### src/rtl/viterbi_frame_ctrl.sv
`default_nettype none
// ============================================================================
// Module   : viterbi_frame_ctrl
// Purpose  : Frame sequencer for the conv-encoder / channel / Viterbi chain.
//            Feeds payload then zero tail bits to the encoder, flushes the
//            decoder, aligns decoded bits against a delayed copy of the sent
//            bits and keeps frame / bit-error counters.
// Revision : 1.0 - initial release
// ============================================================================
module viterbi_frame_ctrl #(
    parameter int FRAME_LEN = 64,
    parameter int TAIL_LEN  = 2,
    parameter int DEC_LAT   = 64,
    parameter int CNT_W     = 16
) (
    input  logic             clk,
    input  logic             rst,
    input  logic             start,
    input  logic             src_valid,
    input  logic             src_data,
    output logic             src_ready,
    output logic             enc_bit_o,
    output logic             enc_en_o,
    input  logic             dec_bit_i,
    output logic             out_valid,
    output logic             out_data,
    output logic             busy,
    output logic             done,
    output logic             err_flag,
    output logic [CNT_W-1:0] frame_ct,
    output logic [CNT_W-1:0] bit_err_ct
);

    localparam int PL_W = $clog2(FRAME_LEN + 1);
    localparam int TL_W = $clog2(TAIL_LEN + 1);
    localparam int DL_W = $clog2(DEC_LAT + 1);

    localparam logic [PL_W-1:0] c_PL_LAST = PL_W'(FRAME_LEN - 1);
    localparam logic [TL_W-1:0] c_TL_LAST = TL_W'(TAIL_LEN - 1);
    localparam logic [DL_W-1:0] c_DL_LAST = DL_W'(DEC_LAT - 1);
    localparam logic [CNT_W-1:0] c_CNT_MAX = {CNT_W{1'b1}};

    localparam logic [2:0] c_S_IDLE    = 3'd0;
    localparam logic [2:0] c_S_PAYLOAD = 3'd1;
    localparam logic [2:0] c_S_TAIL    = 3'd2;
    localparam logic [2:0] c_S_DRAIN   = 3'd3;
    localparam logic [2:0] c_S_DONE    = 3'd4;

    logic [2:0]         r_state;
    logic [PL_W-1:0]    r_pl_cnt;
    logic [TL_W-1:0]    r_tl_cnt;
    logic [DL_W-1:0]    r_dl_cnt;
    logic               r_err_flag;
    logic               r_enc_bit;
    logic               r_enc_en;
    logic               r_enc_tag;
    logic [DEC_LAT-1:0] r_dly_tag;
    logic [DEC_LAT-1:0] r_dly_bit;
    logic [CNT_W-1:0]   r_frame_ct;
    logic [CNT_W-1:0]   r_bit_err_ct;

    logic w_in_payload;
    logic w_out_valid;
    logic w_bit_err;

    assign w_in_payload = (r_state == c_S_PAYLOAD);
    assign w_out_valid  = r_dly_tag[DEC_LAT-1];
    assign w_bit_err    = w_out_valid && (dec_bit_i != r_dly_bit[DEC_LAT-1]);

    assign src_ready  = w_in_payload;
    assign busy       = (r_state != c_S_IDLE);
    assign done       = (r_state == c_S_DONE);
    assign enc_bit_o  = r_enc_bit;
    assign enc_en_o   = r_enc_en;
    assign out_valid  = w_out_valid;
    // Gated so the output stays quiet outside qualified beats.
    assign out_data   = w_out_valid & dec_bit_i;
    assign err_flag   = r_err_flag;
    assign frame_ct   = r_frame_ct;
    assign bit_err_ct = r_bit_err_ct;

    // Frame sequencing: phase counters, state transitions and underrun flag.
    always_ff @(posedge clk) begin
        if (rst) begin
            r_state    <= c_S_IDLE;
            r_pl_cnt   <= '0;
            r_tl_cnt   <= '0;
            r_dl_cnt   <= '0;
            r_err_flag <= 1'b0;
        end else begin
            case (r_state)
                c_S_IDLE: begin
                    if (start) begin
                        r_state    <= c_S_PAYLOAD;
                        r_pl_cnt   <= '0;
                        r_tl_cnt   <= '0;
                        r_dl_cnt   <= '0;
                        r_err_flag <= 1'b0;
                    end
                end
                c_S_PAYLOAD: begin
                    if (src_valid) begin
                        r_pl_cnt <= r_pl_cnt + 1'b1;
                        if (r_pl_cnt == c_PL_LAST) r_state <= c_S_TAIL;
                    end else begin
                        r_err_flag <= 1'b1;
                    end
                end
                c_S_TAIL: begin
                    r_tl_cnt <= r_tl_cnt + 1'b1;
                    if (r_tl_cnt == c_TL_LAST) r_state <= c_S_DRAIN;
                end
                c_S_DRAIN: begin
                    r_dl_cnt <= r_dl_cnt + 1'b1;
                    if (r_dl_cnt == c_DL_LAST) r_state <= c_S_DONE;
                end
                default: r_state <= c_S_IDLE;
            endcase
        end
    end

    // Encoder drive: accepted payload bits pass through, everything else is 0.
    always_ff @(posedge clk) begin
        if (rst) begin
            r_enc_bit <= 1'b0;
            r_enc_en  <= 1'b0;
            r_enc_tag <= 1'b0;
        end else begin
            r_enc_bit <= w_in_payload & src_valid & src_data;
            r_enc_en  <= w_in_payload || (r_state == c_S_TAIL) || (r_state == c_S_DRAIN);
            r_enc_tag <= w_in_payload & src_valid;
        end
    end

    // Reference delay line matching the encoder-to-decoder latency.
    always_ff @(posedge clk) begin
        if (rst) begin
            r_dly_tag <= '0;
            r_dly_bit <= '0;
        end else begin
            r_dly_tag <= {r_dly_tag[DEC_LAT-2:0], r_enc_tag};
            r_dly_bit <= {r_dly_bit[DEC_LAT-2:0], r_enc_bit};
        end
    end

    // Scoreboard counters, both saturating.
    always_ff @(posedge clk) begin
        if (rst) begin
            r_frame_ct   <= '0;
            r_bit_err_ct <= '0;
        end else begin
            if (done && (r_frame_ct != c_CNT_MAX))
                r_frame_ct <= r_frame_ct + 1'b1;
            if (w_bit_err && (r_bit_err_ct != c_CNT_MAX))
                r_bit_err_ct <= r_bit_err_ct + 1'b1;
        end
    end

endmodule
`default_nettype wire
### config.mk
export PLATFORM = ihp-sg13g2
export DESIGN_NAME = viterbi_frame_ctrl
export DESIGN_NICKNAME = d
export VERILOG_FILES = /design/src/rtl/viterbi_frame_ctrl.sv
export SDC_FILE = /design/constraint.sdc
export NUM_CORES = 1
export LEC_CHECK = 0
export BUFFER_PORTS_ARGS = -buffer_cell sg13g2_buf_1
export CAP_MARGIN = 5
export CORE_MARGIN = 24
export CORE_UTILIZATION = 45
export DETAILED_ROUTE_END_ITERATION = 7
export MAX_ROUTING_LAYER = Metal4
export PLACE_DENSITY = 0.65
export SKIP_LAST_GASP = 1
export SYNTH_ARGS = -nofsm -noshare
export SYNTH_HDL_FRONTEND = slang
export SYNTH_SLANG_ARGS = --single-unit
### constraint.sdc
create_clock -name clk -period 1.6 [get_ports clk]
set_input_delay 0.24 -clock clk [delete_from_list [all_inputs] [get_ports clk]]
set_output_delay 0.24 -clock clk [all_outputs]
set_load 0.02 [all_outputs]
==> qor.yml, run 1 <==
cells_and_area:
  diodes: 0
  stdcell_area_mm2: 0.01609
  area_delta_synth_final_pct: 24.95
  layout-drive-gt1-share: 0.06719
  layout_common_cells: "183 x dfrbpq_1, 183 x tiehi, 134 x nor2b_1, 80 x buf_1, 50 x nor2_1"
  fin_util: 0.5726
  final_nets: 892
timing:
  hold_viol: 0
  max_freq_mhz: 715.7
  tns_ps: 0
  grt_setup_unrepaired: "false"
  setup_ws_ps: 202.7
  finClkSkew_ps: 4.461
  final.period_utilization: 0.8733
  setup_viol: 0
  finalMaxSlewViolations: 0
  drv_fanout: 1
  worstMarginPinSlew_ps: 270.2
  max_slew_margin: 0.8923
  finalCriticalPeriod_ps: 1397
setup_path:
  crit_chain: "buf_1 -> or2_1 -> nor2_1 -> buf_1"
  crit_family: "simple AND/OR/NAND/NOR gates"
  critPathLaunchType: "register"
  cp_slowest_cell: "dfrbpq_1"
  crit_type: "register to output pin"
  cp.arrival_ps: 1160
  cp.required_ps: 1360
  worstPathMaxFanout: 7
  crit_top_cell: "buf_1"
  end_kind: "output pin"
  cp_slowest_stage_delay_ps: 220
  path_buf_inv: 2
synthesis:
  synthMuxAreaShare: 0.004227
  synth-xor-area-share: 0.02593
  yosysSeqAreaShare: 0.6962
  syn_area_per_cell_um2: 21.35
  synth_compound_area_frac: 0.04029
  synth_top_area_cell: "dfrbpq_1"
  synth_area_leaders: "dfrbpq_1 70%, nor2b_1 9.4%, nor2_1 2.8%, xnor2_1 2.0%, a21oi_1 1.7%"
  synth.distinct_cells: 32
  yosys.area_share.simple: 0.2050
  syn_area_mm2: 0.01288
  ys_warn_count: 1
  synth_top_cell_area_share: 0.6962
  syn_inst: 603
  synth-seq-cells: 183
  synth_comb_area_leader: "simple AND/OR/NAND/NOR gates"
floorplan:
  ios: 46
  dieArea_mm2: 0.04716
  dieHeight_um: 217.2
  die_w_um: 217.2
  initial_core_util: 0.4582
  taps: 0
  core-area_mm2: 0.02810
  rows: 44
pwr:
  finalPower_mw: 10.87
  leakagePower_nw: 840.7
  power_density_mw_per_mm2: 675.8
  ir_drop_mv: 5.480
routing:
  wl_metal3_um: 6750
  wl_per_cell_um: 19.20
  antenna_left: 0
  routed_wl_um: 17150
  dr_total_vias: 4417
  drtIter0Drc: 198
  viasPerCell: 4.946
  drcViolationCount: 0
  wl_metal2_um: 10240
  first_pass_iters: 4
  dr_wl_metal4_um: 157
clocking:
  clockBufferDepth: 3
  post-cts-setup-buffers: 0
  clk_latency_ps: 370
  cts_htree_levels: 5
  cts.repair.resized: 0
  cts-hold-fix-buffers: 0
  clkSlewWorstSetupHoldPaths_ps: 30
  numCtsBuffers: 49
  cts_tree: "built"
  cts.sinks: 183
  cts_root_buf: "buf_8"
status:
  violations: "max-fanout violations"
  status: "finished, violations left"
global_routing:
  grt.busiest_layer: "Metal2"
  grt_usage: 0.07049
  antenna_found_initial: 0
  grt_first_pass_wirelength_um: 28840
  metal4_usage: 0
  grt_use_metal3: 0.07201
  grt_overflow: 0
  grt_pass1_vias: 4716
  metal2_usage: 0.1390
  grt_max_degree: 17
placement:
  dpl-instance-area_mm2: 0.01454
  detailed_place_hpwl_um: 12650
  place_ws_ps: 297.1
  gp_congestion: 0.6471
  portBuffers: 45
worst_hold_path:
  hp-class: "primary input to register"
run:
  drv_cap: 0
-- Yosys cell counts, drive strengths merged --
| cell type | n |
|---|---|
| nor2 | 52 |
| a21oi | 27 |
| nand2 | 18 |
| o21ai | 19 |
| and4 | 3 |
| xnor2 | 18 |
| a21o | 1 |
| buf | 32 |
| tiehi | 1 |
| nand3b | 4 |
| nand4 | 14 |
| xor2 | 5 |
| or2 | 2 |
| and3 | 5 |
| nor4 | 6 |
| a221oi | 2 |
| mux2 | 3 |
| or3 | 1 |
| nand3 | 11 |
| nor3 | 21 |
| and2 | 15 |
| nand2b | 4 |
| a22oi | 4 |
| nor2b | 134 |
| inv | 18 |
| dfrbpq | 183 |
-- final timing paths --
path                  from              to  slack, ps  cells past startpoint
max             r_state[2]       src_ready        200                      4
min               src_data       enc_bit_o         40                      2
max reg2reg  bit_err_ct[2]  bit_err_ct[14]        280                      6
min reg2reg      r_enc_tag    r_dly_tag[0]        250                      1
-- state kept, by name, indices dropped and copies added (netlist names) --
register	flops
r_dly_tag	64
enc_en_o	1
r_dly_bit	64
r_tl_cnt	2
enc_bit_o	1
r_enc_tag	1
err_flag	1
r_dl_cnt	7
r_state	3
frame_ct	16
bit_err_ct	16
r_pl_cnt	7
-- logic make-up after synthesis --
group | after synthesis
other | 1
xor gates and xnor gates | 23
buffers and inverters | 50
DFF | 183
muxes | 3
AOI/OAI and AO/OA | 53
and+or+nand+nor | 290
-- power breakdown --
group,switching (mW),internal (mW)
clock,1.38,2.98
combinational,0.199,0.0648
sequential,0.0164,6.23
total,1.59,9.28
-- stage by stage --
step | hold slack [ps] | std cells
6_report | 41.83 | 893
5_1_grt | 27.58 | 893
4_1_cts | 36.82 | 893
3_5_place_dp | 248.9 | 835
3_3_place_gp | 247.9 | 835
2_1_floorplan | 246.4 | 785
-- final cells by class --
| cell class | instances | area, um^2 |
|---|---|---|
| fill | 1440 | 12010 |
| inverter | 18 | 97.98 |
| multi-input combinational | 369 | 3547 |
| clock buffer | 49 | 1504 |
| sequential | 183 | 8965 |
| tie | 183 | 1328 |
| clock inverter | 9 | 48.99 |
| timing repair buffer | 82 | 598.8 |
-- worst reg2reg max path, stage by stage (launching register included) --
cell	delay [ps]
dfrbpq_1	220
and4_1	230
nand4_1	130
buf_1	170
nor2_2	140
nand4_1	150
a221oi_1	150
-- layer usage --
| layer | up-vias | share of wire |
|---|---|---|
| Metal1 | 2504 | - |
| Metal3 | 50 | 0.39 |
| Metal2 | 1863 | 0.60 |
| Metal4 | 0 | 0.0092 |
| Metal5 | - | 0 |
Power figures use the tool's default switching activity.
==> run 2: changes to the inputs <==
MAX_ROUTING_LAYER = not set   (was Metal4)
PLACE_DENSITY = 0.62   (was 0.65)
==> qor.yml, run 2 (synthesized netlist as in run 1, its figures left out) <==
status:
  status: "finished, violations left"
  violations: "max-fanout violations"
timing:
  setup_ws_ps: 162.6  # -40.16 ps
  setup_viol: 0  # unchanged
  max_freq_mhz: 695.7  # -2.8%
  max_slew_margin: 0.8894  # -0.002825
  finalCriticalPeriod_ps: 1437  # +40.16 ps
  tns_ps: 0  # unchanged
  finalMaxSlewViolations: 0  # unchanged
  final.period_utilization: 0.8984  # +0.02510
  drv_fanout: 1  # unchanged
  finClkSkew_ps: 6.455  # +1.994 ps
  hold_ws_ps: 187.5  # +145.7 ps
  grt_setup_unrepaired: "false"
  hold_viol: 0  # unchanged
  worstMarginPinSlew_ps: 277.3  # +7.084 ps
routing:
  viasPerCell: 4.927  # -0.40%
  dr_wl_metal4_um: 94  # -40%
  dr_total_vias: 4434  # +0.38%
  drcViolationCount: 0  # unchanged
  wl_metal3_um: 6885  # +2.0%
  wl_metal2_um: 9883  # -3.5%
  drtIter0Drc: 162  # -18%
  antenna_left: 0  # unchanged
  wl_per_cell_um: 18.74  # -2.4%
  first_pass_iters: 4  # unchanged
  routed_wl_um: 16860  # -1.7%
cells_and_area:
  stdcell_count: 900  # +0.78%
  final_nets: 899  # +0.78%
  layout-drive-gt1-share: 0.07000  # +0.002811
  area_delta_synth_final_pct: 25.69
  diodes: 0  # unchanged
  seqCellArea_mm2: 0.008965  # unchanged
  largestRegisters: "r_dly_bit (64), r_dly_tag (64)"
  fin_util: 0.5759  # +0.003358
  fillers: 1447  # +0.49%
  multiInputGateArea_mm2: 0.003547  # unchanged
  layout_common_cells: "183 x dfrbpq_1, 183 x tiehi, 134 x nor2b_1, 83 x buf_1, 50 x nor2_1"
  stdcell_area_mm2: 0.01618  # +0.59%
pwr:
  leakagePower_nw: 833.1  # -0.90%
  power_density_mw_per_mm2: 673.1  # -0.40%
  finalPower_mw: 10.89  # +0.18%
  ir_drop_mv: 7.472  # +36%
clocking:
  cts.sinks: 183  # unchanged
  cts_root_buf: "buf_8"
  post-cts-setup-buffers: 0  # unchanged
  cts_tree: "built"
  clockBufferDepth: 3  # unchanged
  cts_htree_levels: 5  # unchanged
  clkSlewWorstSetupHoldPaths_ps: 30  # about the same
  clk_latency_ps: 370  # about the same
  numCtsBuffers: 49  # unchanged
placement:
  portBuffers: 45  # unchanged
  place_ws_ps: 276.2  # -20.88 ps
  detailed_place_hpwl_um: 12370  # -2.2%
  dpl-instance-area_mm2: 0.01461  # +0.52%
  post-place-cells: 841  # +0.72%
  gp_congestion: 0.5123  # -21%
global_routing:
  antenna_found_initial: 0  # unchanged
  grt_usage: 0.04932  # -0.02116
  grt_first_pass_wirelength_um: 27920  # -3.2%
  grt_overflow: 0  # unchanged
  grt_pass1_vias: 4710  # -0.13%
  grt_max_degree: 17  # unchanged
floorplan:
  taps: 0  # unchanged
  initial_core_util: 0.4582  # unchanged
  die_w_um: 217.2  # unchanged
  rows: 44  # unchanged
  dieArea_mm2: 0.04716  # unchanged
  core-area_mm2: 0.02810  # unchanged
  ios: 46  # unchanged
  dieHeight_um: 217.2  # unchanged
setup_path:
  cp.arrival_ps: 1200  # +40 ps
  crit_type: "register to output pin"
  cp_slowest_cell: "dfrbpq_1"
  rr_worst_depth: 6  # unchanged
  crit_chain: "buf_2 -> inv_1 -> nor2_1 -> buf_1"
  critPathLaunchType: "register"
  end_kind: "output pin"
  worstPathMaxFanout: 8  # +1
  cp_slowest_stage_delay_ps: 260  # +40 ps
  cp.required_ps: 1360  # about the same
run:
  drv_cap: 0  # unchanged
worst_hold_path:
  hold_path_depth: 2  # unchanged
  hp-class: "primary input to register"
[run 2: cell count changes in the layout (fill, tap and decap cells not counted), sizes merged]
cell / before / now
buf: 131 / 137
dlygate4sd3: 0 / 1
[run 2: what timing repair did]
action                                  in CTS  in global routing
endpoints found under the setup margin       0                  1
hold buffers                                 1                  0
endpoints found under the hold margin        1                  0
gates resized for setup                      0                  1
[run 2: area by class of cell]
cell class | count | area share
multi-input combinational | 369 | 0.2192
timing repair buffer | 89 | 0.04283
tie | 183 | 0.08206
inverter | 18 | 0.006054
clock inverter | 9 | 0.003027
clock buffer | 49 | 0.09294
sequential | 183 | 0.5539
[run 2: worst paths after layout]
| path | start | slack [ps] | endpoint |
|---|---|---|---|
| hold reg to reg | r_dly_bit[32] | 250 | r_dly_bit[33] |
| setup reg to reg | bit_err_ct[2] | 310 | bit_err_ct[13] |
| setup / recovery | r_state[0] | 160 | src_ready |
| hold / removal | rst | 190 | r_enc_tag |
[run 2: where the power goes]
group	total (mW)	internal (mW)	switching (mW)
sequential	6.25	6.23	0.0166
clock	4.37	2.98	1.39
combinational	0.270	0.0730	0.197
[run 2: layer usage]
metal / track usage / part of all wire / up-vias
Metal1: - / - / 2520
Metal5: 0 / 0 / -
Metal3: 0.07460 / 0.41 / 25
Metal2: 0.1286 / 0.59 / 1889
Metal4: 0 / 0.0056 / 0
[run 2: worst max-delay path: cells and delay by family, from the launching register on]
family                 cells  cell delay (ps)
buffers and inverters      3              430
DFF                        1              260
and+or+nand+nor            1              130
==> run 3: changes to the inputs <==
REMOVE_ABC_BUFFERS = 1   (was not set)
==> qor.yml, run 3 (synthesized netlist as in run 1, its figures left out) <==
clocking:
  numCtsBuffers: 49  # unchanged
  cts_tree: "built"
  cts.sinks: 183  # unchanged
  cts_htree_levels: 5  # unchanged
  cts_root_buf: "buf_8"
  clkSlewWorstSetupHoldPaths_ps: 30  # about the same
  clockBufferDepth: 3  # unchanged
  clk_latency_ps: 370  # about the same
setup_path:
  path_buf_inv: 0  # -3
  cp.required_ps: 1850  # +490 ps
  timing.rr.start: "frame_ct[0]"
  cp_slowest_cell: "nand4_1"
  critPathLaunchType: "register"
  worstPathMaxFanout: 6  # -2
  crit_path_start: "frame_ct[0]"
  cp_slowest_stage_delay_ps: 330  # +70 ps
  cp.arrival_ps: 1670  # +470 ps
  crit_type: "register to register"
  end_kind: "register"
  crit_family: "simple AND/OR/NAND/NOR gates"
  crit_chain: "and3_1 -> nand4_1 -> nor4_2 -> and4_1 -> nor3_1"
timing:
  tns_ps: 0  # unchanged
  drv_fanout: 1  # unchanged
  finalCriticalPeriod_ps: 1420  # -17.90 ps
  final.period_utilization: 0.8872  # -0.01119
  max_slew_margin: 0.8632  # -0.02624
  hold_viol: 0  # unchanged
  worstMarginPinSlew_ps: 343.0  # +65.78 ps
  finalMaxSlewViolations: 0  # unchanged
  setup_viol: 0  # unchanged
  grt_setup_unrepaired: "false"
  finClkSkew_ps: 5.052  # -1.403 ps
  max_freq_mhz: 704.5  # +1.3%
floorplan:
  core-area_mm2: 0.02810  # unchanged
  ios: 46  # unchanged
  die_w_um: 217.2  # unchanged
  rows: 44  # unchanged
  dieHeight_um: 217.2  # unchanged
  dieArea_mm2: 0.04716  # unchanged
  taps: 0  # unchanged
  initial_core_util: 0.4582  # unchanged
global_routing:
  grt_max_degree: 17  # unchanged
  grt_usage: 0.04977  # +0.0004471
  antenna_found_initial: 0  # unchanged
  grt_overflow: 0  # unchanged
  grt_first_pass_wirelength_um: 28350  # +1.5%
  grt_pass1_vias: 4665  # -0.96%
placement:
  detailed_place_hpwl_um: 12140  # -1.9%
  portBuffers: 45  # unchanged
  gp_congestion: 0.5301  # +3.5%
status:
  status: "finished, violations left"
  violations: "max-fanout violations"
routing:
  wl_per_cell_um: 18.40  # -1.8%
  first_pass_iters: 4  # unchanged
  drtIter0Drc: 183  # +13%
  antenna_left: 0  # unchanged
  routed_wl_um: 16530  # -2.0%
  dr_total_vias: 4429  # -0.11%
  viasPerCell: 4.932  # +0.11%
  drcViolationCount: 0  # unchanged
run:
  drv_cap: 0  # unchanged
cells_and_area:
  layout-drive-gt1-share: 0.06793  # -0.002071
  area_delta_synth_final_pct: 25.32
  largestRegisters: "r_dly_bit (64), r_dly_tag (64)"
  final_nets: 897  # -0.22%
  layout_common_cells: "183 x dfrbpq_1, 183 x tiehi, 134 x nor2b_1, 83 x buf_1, 50 x nor2_1"
  diodes: 0  # unchanged
worst_hold_path:
  hp-class: "primary input to register"
  min_from: "src_valid"
pwr:
  power_density_mw_per_mm2: 673.4  # about the same
  leakagePower_nw: 831.3  # -0.22%
  ir_drop_mv: 8.380  # +12%
  finalPower_mw: 10.87  # -0.24%
run 3: worst paths after layout:
kind	to	slack [ps]	cells past startpoint
setup reg to reg	frame_ct[14]	180	5
hold / removal	r_enc_tag	170	3
hold reg to reg	r_dly_tag[51]	250	1
setup / recovery	frame_ct[14]	180	5
run 3: per-layer routing:
| metal | track usage | wire, um | vias to the layer above |
|---|---|---|---|
| Metal2 | 0.1278 | 9413 | 1869 |
| Metal4 | 0.00009243 | 122 | 0 |
| Metal1 | - | - | 2524 |
| Metal3 | 0.07669 | 6990 | 36 |
| Metal5 | 0 | 0 | - |
run 3: worst min-delay path: cells and delay by family:
kind | cells | cell delay, ps
simple gates | 2 | 170
buf+inv | 1 | 80
run 3: area by class of cell:
type,count,area (um^2)
Fill cell,1474,11960
Sequential cell,183,8965
Multi-Input combinational cell,369,3547
Clock buffer,49,1504
Tie cell,183,1328
Timing Repair Buffer,87,645.9
Inverter,18,97.98
Clock inverter,9,48.99
run 3: repair_timing:
item	4_1_cts	5_1_grt
hold buffers	1	0
setup buffers	0	0
endpoints found under the hold margin	1	0
gates resized for setup	0	0
run 3: per-stage QoR:
stage | hold WS (ps) | cell area (um^2) | instances | worst slack, ps | util
2_1_floorplan | 243.2 | 13940 | 753 | 236.7 | -
3_3_place_gp | 248.6 | 14570 | 839 | 231.0 | 0.5184
3_5_place_dp | 249.4 | 14570 | 839 | 189.3 | 0.5184
4_1_cts | 154.7 | 16140 | 898 | 189.3 | 0.5743
5_1_grt | 173.1 | 16140 | 898 | 72.08 | 0.5743
6_report | 170.8 | 16140 | 898 | 180.5 | 0.5743
run 3: power breakdown:
part	switching (mW)	internal [mW]
logic	0.200	0.0703
registers	0.0119	6.23
clock network	1.37	2.98
total	1.58	9.28
